## src/rtl/seq_det_pkg.sv

```systemverilog
// Shared types and constants for the parametrised serial-pattern detector.
package seq_det_pkg;

    // Detector FSM: filling history, or holding a full PAT_W-1 bit window.
    typedef enum logic [0:0] {
        S_FILL  = 1'b0,
        S_ARMED = 1'b1
    } seqdet_state_e;

    // Pattern loaded at reset when the parameter is left at its default.
    localparam logic [3:0] SEQDET_DEF_PATTERN = 4'b0110;

    // Legal pattern lengths.
    localparam int SEQDET_PAT_W_MIN = 2;
    localparam int SEQDET_PAT_W_MAX = 16;

    // Width of a counter that must hold 0..pat_w-1 (never less than one bit).
    function automatic int seqdet_fill_w(input int pat_w);
        int w;
        w = $clog2(pat_w);
        return (w < 1) ? 1 : w;
    endfunction

endpackage

```

## src/rtl/seq_det_shift_hist.sv

```systemverilog
// History shift register (newest bit in the LSB) plus saturating fill counter.
// clr has priority over shift; reset has priority over both.
module seq_det_shift_hist #(
    parameter int PAT_W  = 4,
    parameter int FILL_W = 2
) (
    input  logic              clk,
    input  logic              reset,
    input  logic              clr,
    input  logic              shift,
    input  logic              in_bit,
    output logic [PAT_W-2:0]  hist,
    output logic [FILL_W-1:0] fill
);

    localparam logic [FILL_W-1:0] FILL_MAX = FILL_W'(PAT_W - 1);

    logic [PAT_W-2:0]  hist_r;
    logic [PAT_W-2:0]  hist_nxt_s;
    logic [FILL_W-1:0] fill_r;

    // With PAT_W = 2 the history is a single bit, so a shift is a plain load.
    generate
        if (PAT_W == 2) begin : g_hist_one
            assign hist_nxt_s = in_bit;
        end else begin : g_hist_multi
            assign hist_nxt_s = {hist_r[PAT_W-3:0], in_bit};
        end
    endgenerate

    // History and fill counter update: reset, clear, or shift with saturation.
    always_ff @(posedge clk) begin
        if (reset) begin
            hist_r <= {(PAT_W-1){1'b0}};
            fill_r <= {FILL_W{1'b0}};
        end else if (clr) begin
            hist_r <= {(PAT_W-1){1'b0}};
            fill_r <= {FILL_W{1'b0}};
        end else if (shift) begin
            hist_r <= hist_nxt_s;
            if (fill_r != FILL_MAX) begin
                fill_r <= fill_r + FILL_W'(1);
            end else begin
                fill_r <= fill_r;
            end
        end else begin
            hist_r <= hist_r;
            fill_r <= fill_r;
        end
    end

    assign hist = hist_r;
    assign fill = fill_r;

endmodule

```

## src/rtl/seq_detector_param.sv

```systemverilog
// Parametrised Mealy serial-pattern detector with run-time programmable
// pattern, overlap/non-overlap mode and input qualifier.
// Optional feature macro: SEQDET_MATCH_CNT_EN adds a saturating match counter
// on port match_cnt.
module seq_detector_param
    import seq_det_pkg::*;
#(
    parameter int               PAT_W         = 4,
    parameter logic [PAT_W-1:0] RESET_PATTERN = SEQDET_DEF_PATTERN,
    parameter int               MATCH_CNT_W   = 8
) (
    input  logic             clk,
    input  logic             reset,
    input  logic             in_valid,
    input  logic             in_bit,
    input  logic             overlap_en,
    input  logic             cfg_load,
    input  logic [PAT_W-1:0] cfg_pattern,
    output logic             z,
    output logic             armed
`ifdef SEQDET_MATCH_CNT_EN
    ,
    output logic [MATCH_CNT_W-1:0] match_cnt
`endif
);

    localparam int FILL_W = seqdet_fill_w(PAT_W);

    // Reject out-of-range configurations at elaboration.
    generate
        if ((PAT_W < SEQDET_PAT_W_MIN) || (PAT_W > SEQDET_PAT_W_MAX)) begin : g_bad_pat_w
            $error("seq_detector_param: PAT_W out of range");
        end
        if (MATCH_CNT_W < 1) begin : g_bad_cnt_w
            $error("seq_detector_param: MATCH_CNT_W must be at least 1");
        end
    endgenerate

    logic [PAT_W-1:0]  pat_r;
    seqdet_state_e     state_r;
    seqdet_state_e     state_nxt_s;
    logic [PAT_W-2:0]  hist_s;
    logic [FILL_W-1:0] fill_s;
    logic              consume_s;
    logic              cmp_s;
    logic              match_s;
    logic              clr_s;
    logic              shift_s;
    logic              armed_s;

    // A bit is consumed only when valid and not swallowed by a pattern load.
    assign consume_s = in_valid & ~cfg_load;
    assign armed_s   = (state_r == S_ARMED);
    assign cmp_s     = ({hist_s, in_bit} == pat_r);
    assign match_s   = consume_s & armed_s & cmp_s & ~reset;

    // Non-overlapping matches and pattern loads restart the history window.
    assign clr_s   = cfg_load | (match_s & ~overlap_en);
    assign shift_s = consume_s & ~clr_s;

    seq_det_shift_hist #(
        .PAT_W  (PAT_W),
        .FILL_W (FILL_W)
    ) u_hist (
        .clk    (clk),
        .reset  (reset),
        .clr    (clr_s),
        .shift  (shift_s),
        .in_bit (in_bit),
        .hist   (hist_s),
        .fill   (fill_s)
    );

    // Pattern register: reset default, or new pattern on cfg_load.
    always_ff @(posedge clk) begin
        if (reset) begin
            pat_r <= RESET_PATTERN;
        end else if (cfg_load) begin
            pat_r <= cfg_pattern;
        end else begin
            pat_r <= pat_r;
        end
    end

    // FSM state register.
    always_ff @(posedge clk) begin
        if (reset) begin
            state_r <= S_FILL;
        end else begin
            state_r <= state_nxt_s;
        end
    end

    // FSM next state: arm when the fill counter reaches PAT_W-1, drop on clear.
    always_comb begin
        state_nxt_s = state_r;
        if (clr_s) begin
            state_nxt_s = S_FILL;
        end else if (shift_s) begin
            case (state_r)
                S_FILL: begin
                    if (fill_s == FILL_W'(PAT_W - 2)) begin
                        state_nxt_s = S_ARMED;
                    end else begin
                        state_nxt_s = S_FILL;
                    end
                end
                S_ARMED: begin
                    state_nxt_s = S_ARMED;
                end
                default: begin
                    state_nxt_s = S_FILL;
                end
            endcase
        end else begin
            state_nxt_s = state_r;
        end
    end

    assign z     = match_s;
    assign armed = armed_s;

`ifdef SEQDET_MATCH_CNT_EN
    localparam logic [MATCH_CNT_W-1:0] CNT_MAX = {MATCH_CNT_W{1'b1}};

    logic [MATCH_CNT_W-1:0] match_cnt_r;

    // Saturating match counter; only reset clears it.
    always_ff @(posedge clk) begin
        if (reset) begin
            match_cnt_r <= {MATCH_CNT_W{1'b0}};
        end else if (match_s && (match_cnt_r != CNT_MAX)) begin
            match_cnt_r <= match_cnt_r + MATCH_CNT_W'(1);
        end else begin
            match_cnt_r <= match_cnt_r;
        end
    end

    assign match_cnt = match_cnt_r;
`else
    // No match counter in this build.
`endif

endmodule

```

## config.mk

```make
export PLATFORM = asap7
export DESIGN_NAME = seq_detector_param
export DESIGN_NICKNAME = d
export VERILOG_FILES = /design/src/rtl/seq_det_pkg.sv /design/src/rtl/seq_det_shift_hist.sv /design/src/rtl/seq_detector_param.sv
export SDC_FILE = /design/constraint.sdc
export NUM_CORES = 1
export LEC_CHECK = 0
export ABC_AREA = 1
export ABC_CLOCK_PERIOD_IN_PS = 250
export BUFFER_PORTS_ARGS = -buffer_cell BUFx4_ASAP7_75t_R
export CORE_AREA = 1 1 5.1 5.3
export CORNER = BC
export DETAILED_ROUTE_END_ITERATION = 6
export DIE_AREA = 0 0 6.1 6.3
export GPL_TIMING_DRIVEN = 0
export MAX_ROUTING_LAYER = M5
export PLACE_DENSITY = 0.91
export RECOVER_POWER = 50
export SYNTH_ARGS = -nofsm -noshare
export SYNTH_HDL_FRONTEND = slang
export SYNTH_SLANG_ARGS = --single-unit
```

## constraint.sdc

```tcl
# times in ps, capacitances in fF
create_clock -name clk -period 250 [get_ports clk]
set_clock_uncertainty 10 [all_clocks]
set_input_delay 12.5 -clock clk [delete_from_list [all_inputs] [get_ports clk]]
set_output_delay 12.5 -clock clk [all_outputs]
set_load 10 [all_outputs]
```

; Word-level counts from Yosys, hierarchy flattened
; Cells that the tools add are included.
; Widths: inputs -> output; s select.
[totals]
ff_bits = 10
input_bits = 10
out_inout_bits = 2
word_cells = 24
[classes]
addsub = 1
eq_ne = 3
muxes = 2
bitwise_logic = 12
reduce_logical = 2
[ops]
columns = cell, n
row1 = $and 1x1->1, 6
row2 = $not 1->1, 5
row3 = $eq 4x4->1, 1
row4 = $add 2x1->2 const B, 1
row5 = $eq 2x2->1 const B, 1
row6 = $ne 2x2->1 const B, 1
row7 = $pmux 1 s2, 1
row8 = $reduce_and 2->1, 1
row9 = $reduce_or 2->1, 1
row10 = $mux 1, 1
row11 = $or 1x1->1, 1

; Logic depth before layout (Yosys ltp)
; Gate-level depths: netlist (run 1).
[depth]
depth_word = 10
depth_mapped = 9
mapped_depth_nobuf = 8

; Cells and area by module
; From an unflattened synthesis (run 1), not the netlist that was laid out.
[unflattened]
hier_cells = 63
hier_area_um2 = 8.588
[by_module_without_submodules]
columns = module, instances, cells_per_inst, area_per_inst_um2, seq_area_each_um2
row1 = seq_detector_param, 1, 35, 4.811, 1.458
row2 = seq_det_shift_hist, 1, 28, 3.776, 1.458

; Worst setup path after synthesis (run 1)
; No wires, ideal clock.
[synth_path]
path_kind = register to register
from = register u_hist.hist_r[1] (netlist: u_hist.hist[1])
to = register u_hist.hist_r[1] (netlist: u_hist.hist[1])
setup_time_ps = 11.1
t_arrival_ps = 148.3
required_ps = 228.9
setup_slack_ps = 80.6
path_stages_with_launch = 8
n_path_buf = 0
synth_period_minus_slack_ps = 169.4
path_cell_list = DFFHQNx1 -> INVx1 -> NAND2x1 -> NAND2x1 -> NOR3x1 -> NAND3x2 -> AND3x1 -> NOR2x1
[synth_between]
elab_chain_cells = 7
word_cells_on_any_way = 8
classes_between = eq/ne (1) / bitwise (6) / reduce/logical (1)
[synth_rtl]
columns = element, line_no
row1 = "start, declared", seq_det_shift_hist.sv:18  ; logic [PAT_W-2:0] hist_r;
row2 = "start signal, assigned", seq_det_shift_hist.sv:34  ; hist_r <= {(PAT_W-1){1'b0}};
row3 = "start signal, assigned", seq_det_shift_hist.sv:37  ; hist_r <= {(PAT_W-1){1'b0}};
row4 = "start signal, assigned", seq_det_shift_hist.sv:40  ; hist_r <= hist_nxt_s;
row5 = $eq 4x4->1 (*), seq_detector_param.sv:54  ; assign cmp_s = ({hist_s, in_bit} == pat_r);
row6 = $and 1x1->1 (*) (2 in series), seq_detector_param.sv:55  ; assign match_s = consume_s & armed_s & cmp_s & ~reset;
row7 = $and 1x1->1 (*), seq_detector_param.sv:58  ; assign clr_s = cfg_load | (match_s & ~overlap_en);
row8 = $or 1x1->1 (*), seq_detector_param.sv:58
row9 = $not 1->1, seq_detector_param.sv:59  ; assign shift_s = consume_s & ~clr_s;
row10 = $and 1x1->1, seq_detector_param.sv:59
; Every way passes the cells marked *; elsewhere a longest branch is shown, timed or not.
; A chain may end at the register's enable or synchronous reset.

; Final worst setup path (run 1)
[layout_path]
from = register u_hist.hist_r[1] (netlist: u_hist.hist[1])
to = output z
[layout_between]
elab_chain_cells = 3
[layout_rtl]
columns = element, line_no
row1 = $eq 4x4->1, seq_detector_param.sv:54
row2 = $and 1x1->1 (2 in series), seq_detector_param.sv:55
row3 = "end, declared", seq_detector_param.sv:19  ; output logic z,
; No other way between the ends.

==> impl_metrics.py, run 1 <==
metrics = {
    "worst_setup_path": {
        "cp_max_fo": 3,
        "cp_top_family": "simple AND/OR/NAND/NOR gates",
        "critical-path-max-stage-delay_ps": 40,
        "crit_chain": "INVx1 > NAND2x1 > NAND2x1 > NOR3x1 > NAND2x1 > INVx1 > BUFx4",
        "crit_buf_inv": 3,
        "rrSetupSlack_ps": 59,
        "cp_common_cell": "NAND2x1",
        "required_ps": 228,
        "endpoint_kind": "output pin",
        "critPathLaunchType": "register",
        "arrival_ps": 171,
        "criticalPathCategory": "reg2out",
        "slowest_stage": "DFFHQNx1",
    },
    "route": {
        "avgViaCountPerCell": 4.99,
        "routedWlPerCell_um": 1.13,
        "vias": 594,
        "wl_m4_um": 12,
        "drc": 0,
        "wl_m3_um": 63,
        "drt_iter0_markers": 6,
        "wl_m2_um": 51,
        "ant_nets": 0,
        "drt-total-wl_um": 134,
        "drt_first_pass_iters": 2,
    },
    "layout": {
        "post_route_cells_drive_above_1_share_pct": 34.8,
        "fin_nets": 101,
        "stdcell_count": 119,
        "syn_to_final_growth_pct": 26.8,
        "insertedDiodeCount": 0,
        "fill_cells": 86,
    },
    "sta": {
        "tns_ps": 0,
        "max_clock_freq_mhz": 5180,
        "finalCritPeriodShare_pct": 77.2,
        "rsz0062_at_grt": "no",
        "worstMarginPinSlew_ps": 77.9,
        "maxSlewViolCount": 0,
        "setup_viol_count_final": 0,
        "relSlewSlack_pct": 75.6,
        "finalHoldViolations": 0,
        "final.min_clock_period_ps": 193,
    },
    "die": {
        "die_w_um": 6.10,
        "start_util_pct": 55.5,
        "fp.dieArea_um2": 38.4,
        "core-area_um2": 16.4,
        "io_pins": 12,
        "rows": 15,
        "die_y_um": 6.30,
    },
    "logic_synthesis": {
        "ys_types": 20,
        "netlist.area_leader.share_pct": 32.1,
        "ys_top_cells_by_count": "10 x DFFHQNx1, 10 x INVx1, 10 x NAND2x1, 7 x NOR2x1",
        "yosys.area.top_type": "DFFHQNx1",
        "ys_seq_elements": 10,
        "synth_fp_nets": 79,
        "synth_area_um2": 9.10,
        "synthCells": 69,
        "synthArstFlopShare_pct": 0,
        "yosys_warnings": 1,
        "synth_area_leaders": "DFFHQNx1 32%, NAND3x1 11%, NAND2x1 9.6%, AOI21x1 7.7%, NOR2x1 6.7%",
        "yosys_most_used_dff": "DFFHQNx1",
        "ys_seq_area_share_pct": 32.1,
        "postSynthAreaPerCell_um2": 0.132,
    },
    "clocking": {
        "clk_latency_ps": 29,
        "clockBufferDepth": 2,
        "htree_levels": 1,
        "clk_pin_slew_ps": 13,
        "cts_buffers": 3,
        "clock_sinks": 10,
        "root_buffer": "BUFx2",
        "cts_tree": "done",
    },
    "placed_design": {
        "port_buffers": 9,
        "dp_hpwl_um": 109,
        "placed_cells": 108,
        "place_congestion": 0.524,
    },
    "global_routing": {
        "grt.total_usage_pct": 6.81,
        "grt_overflow": 0,
        "grt_pass1_wl_um": 242,
        "grt_max_degree": 9,
        "grt_pass1_vias": 630,
    },
    "power_and_ir_drop": {
        "p_leak_uw": 0.00655,
        "peakVddDrop_v": 0.00286,
        "total_power_uw": 130,
        "p_per_area_nw_per_um2": 11300,
    },
    "min_path": {
        "min_path_type": "in2reg",
    },
    "outcome": {
        "status": "finished clean",
    },
    "run": {
        "cap_viol_max_count": 0,
    },
}
area by class of cell:
| type | count | area (um2) | area share (%) |
|---|---|---|---|
| multi-input combinational | 46 | 5.25 | 45.5 |
| sequential | 10 | 2.92 | 25.3 |
| timing repair buffer | 17 | 1.47 | 12.8 |
| tap | 30 | 0.875 | 7.59 |
| inverter | 11 | 0.583 | 5.06 |
| clock buffer | 3 | 0.219 | 1.90 |
| buffer | 2 | 0.219 | 1.90 |
state kept, by name, summed over array words and instances, names as in the netlist:
| signal | count |
|---|---|
| u_hist.fill | 2 |
| pat_r | 4 |
| armed | 1 |
| u_hist.hist | 3 |
logic make-up (layout without fill, tap and decap cells):
| kind of cell | after synthesis | count (layout) | share of synthesized area (%) |
|---|---|---|---|
| XOR/XNOR | 2 | 2 | 3.53 |
| AO/OA/AOI/OAI | 15 | 15 | 17.9 |
| buffers and inverters | 13 | 33 | 8.81 |
| AND/OR/NAND/NOR | 29 | 29 | 37.7 |
| flip-flops | 10 | 10 | 32.1 |
worst register-to-register path: stages, from the launching register on:
cell      delay [ps]
DFFHQNx1          40
INVx1             17
NAND2x1            9
NAND2x1           12
NOR3x1            15
NAND3x1           41
NAND2x1           23
AOI21x1           14
path summary, 6_finish.rpt:
check,from,endpoint,depth (start not counted)
max,u_hist.hist[1]$_SDFFE_PP0P_,z,7
min,cfg_pattern[2],pat_r[2]$_SDFFE_PP1P_,4
max reg2reg,u_hist.hist[1]$_SDFFE_PP0P_,u_hist.fill[1]$_SDFFE_PP0P_,7
min reg2reg,pat_r[2]$_SDFFE_PP1P_,pat_r[2]$_SDFFE_PP1P_,1
power breakdown:
part	total [uW]	switching (uW)	internal, uW
Sequential	65.3	2.21	63.1
Combinational	29.1	14.4	14.7
Clock	36.0	19.8	16.2
metrics by stage:
| stage | instance area (um2) | util, % | setup slack (ps) | hold slack (ps) |
|---|---|---|---|---|
| detailed placement | 10.9 | 66.4 | 72.1 | 14.2 |
| CTS | 11.7 | 71.3 | 50.6 | 2.89 |
| floorplan | 9.10 | - | 80.6 | 5.69 |
| finish | 11.5 | 70.3 | 56.9 | 2.97 |
| global route | 11.5 | 70.3 | 50.2 | 2.57 |
| global placement | 10.9 | 66.4 | 73.5 | 13.7 |
cell usage in the layout (no fill, tap or decap):
cell type,n
AND2x4,1
XOR2x2,2
NOR2x1,7
AND3x1,1
AOI21x1,6
NAND3x1,7
NOR2x2,1
NAND2x2,1
OA211x2,1
BUFx4,8
DFFHQNx1,10
BUFx2,13
BUFx6f,1
OA21x2,2
NOR3x1,1
INVx8,1
AO21x1,3
NAND2x1,10
OAI21x1,3
INVx1,10
repair_timing:
| item | CTS | global route |
|---|---|---|
| endpoints found under the hold margin | 5 | 0 |
| gates resized for setup | 0 | 0 |
| hold buffers | 8 | 0 |
| setup buffers | 0 | 0 |
per-layer routing:
metal / GRT usage [%] / vias to the layer above / share of wire [%]
M1: - / 259 / -
M2: 9.65 / 300 / 38
M3: 9.93 / 26 / 47
M4: 2.87 / 9 / 9.0
M5: 3.37 / 0 / 5.2
M6: - / 0 / 0
M7: - / - / 0
(Power assumes the default switching activity.)
==> inputs of run 2 (changes only) <==
ABC_CLOCK_PERIOD_IN_PS = 180   (was 250)
CORE_AREA = not set   (was 1 1 5.1 5.3)
CORE_UTILIZATION = 54   (was not set)
DIE_AREA = not set   (was 0 0 6.1 6.3)
PLACE_DENSITY = 0.89   (was 0.91)
clock period = 180 ps   (was 250 ps; I/O delays follow)
==> impl_metrics.py, run 2 (synthesis gave the netlist of run 1 again) <==
metrics = {
    "outcome": {
        "status": "finished clean",
    },
    "sta": {
        "relSlewSlack_pct": 82.7,
        "hold_slack_ps": 3.21,
        "finalWorstSetupSlack_ps": 2.74,
        "setup_viol_count_final": 0,
        "final.min_clock_period_ps": 177,
        "max_clock_freq_mhz": 5640,
        "maxSlewViolCount": 0,
        "worstMarginPinSlew_ps": 55.3,
        "rsz0062_at_grt": "yes",
        "finalCritPeriodShare_pct": 98.5,
        "finalHoldViolations": 0,
    },
    "placed_design": {
        "place_congestion": 0.532,
        "port_buffers": 9,
        "dp_hpwl_um": 106,
        "dp_slack_ps": 2.37,
    },
    "clocking": {
        "cts_tree": "done",
        "clock_sinks": 10,
        "cts_buffers": 3,
        "clk_latency_ps": 29,
        "root_buffer": "BUFx2",
        "htree_levels": 1,
        "clockBufferDepth": 2,
        "clk_pin_slew_ps": 15,
    },
    "worst_setup_path": {
        "critPathLaunchType": "register",
        "arrival_ps": 158,
        "slowest_stage": "DFFHQNx1",
        "cp_top_family": "simple AND/OR/NAND/NOR gates",
        "criticalPathCategory": "reg2out",
        "crit_buf_inv": 3,
        "critical-path-max-stage-delay_ps": 42,
        "required_ps": 161,
        "rrSetupSlack_ps": 5,
        "cp_max_fo": 2,
        "endpoint_kind": "output pin",
        "cp_common_cell": "NAND2x1",
        "crit_chain": "INVx1 > NAND2x1 > NAND2x1 > NOR3x1 > NAND2x1 > INVx1 > BUFx6f",
    },
    "layout": {
        "layout_common_cells": "17 x BUFx2, 10 x DFFHQNx1, 9 x INVx1, 9 x NAND2x1",
        "insertedDiodeCount": 0,
        "mostFrequentLayoutCell": "BUFx2",
        "syn_to_final_growth_pct": 40.5,
        "fin_nets": 113,
        "largest_reg_flops": 4,
        "post_route_cells_drive_above_1_share_pct": 46.1,
        "top_register": "pat_r",
        "fill_cells": 71,
        "multi_input_area_um2": 5.44,
        "ff_latch_area_um2": 2.92,
    },
    "route": {
        "drc": 0,
        "routedWlPerCell_um": 1.23,
        "ant_nets": 0,
        "drt_iter0_markers": 3,
        "avgViaCountPerCell": 5.07,
        "vias": 659,
        "drt-total-wl_um": 160,
        "drt_first_pass_iters": 3,
    },
    "die": {
        "io_pins": 12,
        "fp.dieArea_um2": 37.3,
        "rows": 14,
        "core-area_um2": 15.3,
        "die_y_um": 6.10,
        "die_w_um": 6.10,
        "start_util_pct": 59.4,
    },
    "run": {
        "cap_viol_max_count": 0,
    },
    "power_and_ir_drop": {
        "p_leak_uw": 0.00793,
        "peakVddDrop_v": 0.00444,
        "p_per_area_nw_per_um2": 15900,
    },
    "global_routing": {
        "grt_pass1_vias": 694,
        "grt_pass1_wl_um": 278,
        "grt.total_usage_pct": 8.12,
        "grt_max_degree": 9,
        "grt_overflow": 0,
    },
    "min_path": {
        "min_path_type": "in2reg",
    },
}
==> run 2: worst min-delay path: cells and delay by family <==
family,cells,cell delay (ps)
compound gates,1,6
buf+inv,2,24
simple gates,2,15
==> run 2: final timing paths <==
kind                                                   from                     endpoint  cells past startpoint
worst max register to register        pat_r[0]$_SDFFE_PP0P_           armed$_SDFFE_PP0P_                      8
worst min register to register  u_hist.fill[1]$_SDFFE_PP0P_  u_hist.fill[0]$_SDFFE_PP0P_                      1
worst max-delay path                  pat_r[0]$_SDFFE_PP0P_                            z                      7
worst min-delay path                                 in_bit  u_hist.hist[0]$_SDFFE_PP0P_                      5
==> run 2: area by class of cell <==
class / count / area share [%]
Timing Repair Buffer: 29 / 19.8
Multi-Input combinational cell: 46 / 42.5
Sequential cell: 10 / 22.8
Buffer: 2 / 1.14
Clock buffer: 4 / 2.62
Tap cell: 28 / 6.39
Inverter: 11 / 4.68
==> run 2: routing by layer <==
| layer | share of wire [%] | vias up | global-route usage [%] | wire (um) |
|---|---|---|---|---|
| M1 | - | 283 | - | - |
| M2 | 37 | 341 | 11.3 | 59 |
| M3 | 53 | 25 | 12.9 | 85 |
| M4 | 4.4 | 10 | 2.13 | 7 |
| M5 | 4.4 | 0 | 4.13 | 7 |
| M6 | 0 | 0 | - | 0 |
| M7 | 0 | - | - | 0 |
==> run 2: stage by stage <==
step / instances / utilization, % / power (uW) / setup TNS (ps) / instance area, um2
6_report: 130 / 83.5 / 203 / 0 / 12.8
4_1_cts: 126 / 81.4 / 202 / 0 / 12.5
3_3_place_gp: 106 / 70.8 / 130 / 0 / 10.8
3_5_place_dp: 106 / 70.8 / 130 / 0 / 10.8
2_1_floorplan: 69 / - / 122 / 0 / 9.10
5_1_grt: 130 / 83.5 / 209 / -9.30 / 12.8
==> run 2: what timing repair did <==
action | 4_1_cts | 5_1_grt
endpoints found under the setup margin | 1 | 3
setup buffers | 5 | 3
gates cloned | 0 | 0
pin swaps | 2 | 8
hold buffers | 11 | 1
resized for setup | 3 | 1
hold endpoints to repair | 7 | 1
==> run 2: report_power, final <==
part	switching, uW	internal [uW]
Clock	30.7	35.7
Combinational	22.2	24.1
Sequential	3.12	87.4
==> inputs of run 3 (changes only) <==
RECOVER_POWER = not set   (was 50)
==> impl_metrics.py, run 3 (synthesis gave the netlist of run 1 again) <==
metrics = {
    "layout": {
        "mostFrequentLayoutCell": "BUFx2",
        "stdcell_area_um2": 12.9,
        "syn_to_final_growth_pct": 41.3,
        "top_register": "pat_r",
        "insertedDiodeCount": 0,
        "layout_common_cells": "16 x BUFx2, 10 x DFFHQNx1, 9 x INVx1, 9 x NAND2x1",
        "largest_reg_flops": 4,
        "fin_nets": 113,
        "post_route_cells_drive_above_1_share_pct": 46.1,
    },
    "clocking": {
        "root_buffer": "BUFx2",
        "clk_latency_ps": 29,
        "cts_tree": "done",
        "cts_buffers": 3,
        "htree_levels": 1,
        "clockBufferDepth": 2,
        "clk_pin_slew_ps": 15,
        "clock_sinks": 10,
    },
    "global_routing": {
        "grt_pass1_wl_um": 278,
        "grt_pass1_vias": 694,
        "grt_max_degree": 9,
        "grt.total_usage_pct": 8.12,
        "grt_overflow": 0,
    },
    "die": {
        "rows": 14,
        "fp.dieArea_um2": 37.3,
        "core-area_um2": 15.3,
        "die_y_um": 6.10,
        "io_pins": 12,
        "start_util_pct": 59.4,
        "die_w_um": 6.10,
    },
    "worst_setup_path": {
        "arrival_ps": 158,
        "cp_max_fo": 2,
        "rrSetupSlack_ps": 5,
        "worstSetupStartpoint": "pat_r[0]$_SDFFE_PP0P_",
        "regToRegEndpoint": "armed$_SDFFE_PP0P_",
        "critPathLaunchType": "register",
        "rr_worst_depth": 8,
        "endpoint_kind": "output pin",
        "r2r-start": "pat_r[0]$_SDFFE_PP0P_",
        "required_ps": 161,
        "criticalPathCategory": "reg2out",
    },
    "placed_design": {
        "dpl-instance-area_um2": 10.8,
        "port_buffers": 9,
        "dp_slack_ps": 2.37,
        "place_congestion": 0.532,
        "dp_hpwl_um": 106,
    },
    "sta": {
        "finalCritPeriodShare_pct": 98.5,
        "final.min_clock_period_ps": 177,
        "setup_viol_count_final": 0,
        "worstMarginPinSlew_ps": 54.9,
        "rsz0062_at_grt": "yes",
        "relSlewSlack_pct": 82.9,
        "maxSlewViolCount": 0,
        "tns_ps": 0,
        "finalHoldViolations": 0,
        "finalWorstSetupSlack_ps": 2.74,
        "max_clock_freq_mhz": 5640,
    },
    "min_path": {
        "holdPathEnd": "u_hist.hist[0]$_SDFFE_PP0P_",
        "min_path_type": "in2reg",
        "min_delay_path_depth": 5,
        "hp-start": "in_bit",
    },
    "route": {
        "avgViaCountPerCell": 5.08,
        "drc": 0,
        "drt_iter0_markers": 3,
        "ant_nets": 0,
        "routedWlPerCell_um": 1.22,
        "drt_first_pass_iters": 3,
        "drt-total-wl_um": 159,
        "vias": 661,
    },
    "run": {
        "cap_viol_max_count": 0,
    },
    "outcome": {
        "status": "finished clean",
    },
    "power_and_ir_drop": {
        "p_per_area_nw_per_um2": 15900,
        "peakVddDrop_v": 0.00445,
        "p_leak_uw": 0.00802,
    },
}
-- run 3: cell count changes in the layout (fill, tap and decap cells not counted) --
| cell | previous run | this run |
|---|---|---|
| BUFx6f | 1 | 2 |
| BUFx2 | 17 | 16 |
-- run 3: report_power, final --
part	internal [uW]	leakage [uW]	switching, uW	total [uW]
Clock	35.7	0.000217	30.7	66.3
Sequential	87.4	0.00158	3.12	90.6
Combinational	24.8	0.00622	22.3	47.1
Total	148	0.00802	56.1	204
-- run 3: area by class of cell --
type | instances | area (um2)
multi-input cells | 46 | 5.44
flip-flops and latches | 10 | 2.92
repair buffers | 29 | 2.54
fillers | 69 | 2.45
well taps | 28 | 0.816
inverters | 11 | 0.598
clock buffers | 4 | 0.335
plain buffers | 2 | 0.219
-- run 3: per-stage QoR --
step	cells	utilization, %	hold WS (ps)	power [uW]
floorplan	69	-	2.19	122
global placement	106	70.8	10.1	130
detailed placement	106	70.8	10.3	130
CTS	126	81.4	0.305	202
global route	130	84.0	2.60	210
finish	130	84.0	3.21	204
-- run 3: worst max path at each step --
stage                                  end  slack, ps  depth (start not counted)
3_3_place_gp   u_hist.hist[1]$_SDFFE_PP0P_          5                          7
6_report                                 z          3                          7
2_1_floorplan  u_hist.hist[1]$_SDFFE_PP0P_         11                          7
5_1_grt                                  z         -4                          7
4_1_cts                                  z        0.5                          7
3_5_place_dp   u_hist.hist[1]$_SDFFE_PP0P_          2                          7
-- run 3: timing repair --
| item | 4_1_cts | 5_1_grt |
|---|---|---|
| endpoints found under the setup margin | 1 | 3 |
| resized for setup | 3 | 1 |
| hold buffers | 11 | 1 |
| pin swaps | 2 | 8 |
| setup buffers | 5 | 3 |
| endpoints found under the hold margin | 7 | 1 |
-- run 3: critical path: stages (launching register included) --
cell      delay (ps)
DFFHQNx1          42
INVx1             13
NAND2x1            8
NAND2x1           10
NOR3x1            13
NAND2x1           14
INVx1              9
BUFx6f            17
-- run 3: per-layer routing --
metal | track usage [%] | vias to the layer above | wire (um)
M6 | - | 0 | 0
M7 | - | - | 0
M4 | 2.13 | 10 | 7
M3 | 12.9 | 25 | 85
M1 | - | 283 | -
M2 | 11.3 | 343 | 58
M5 | 4.13 | 0 | 7
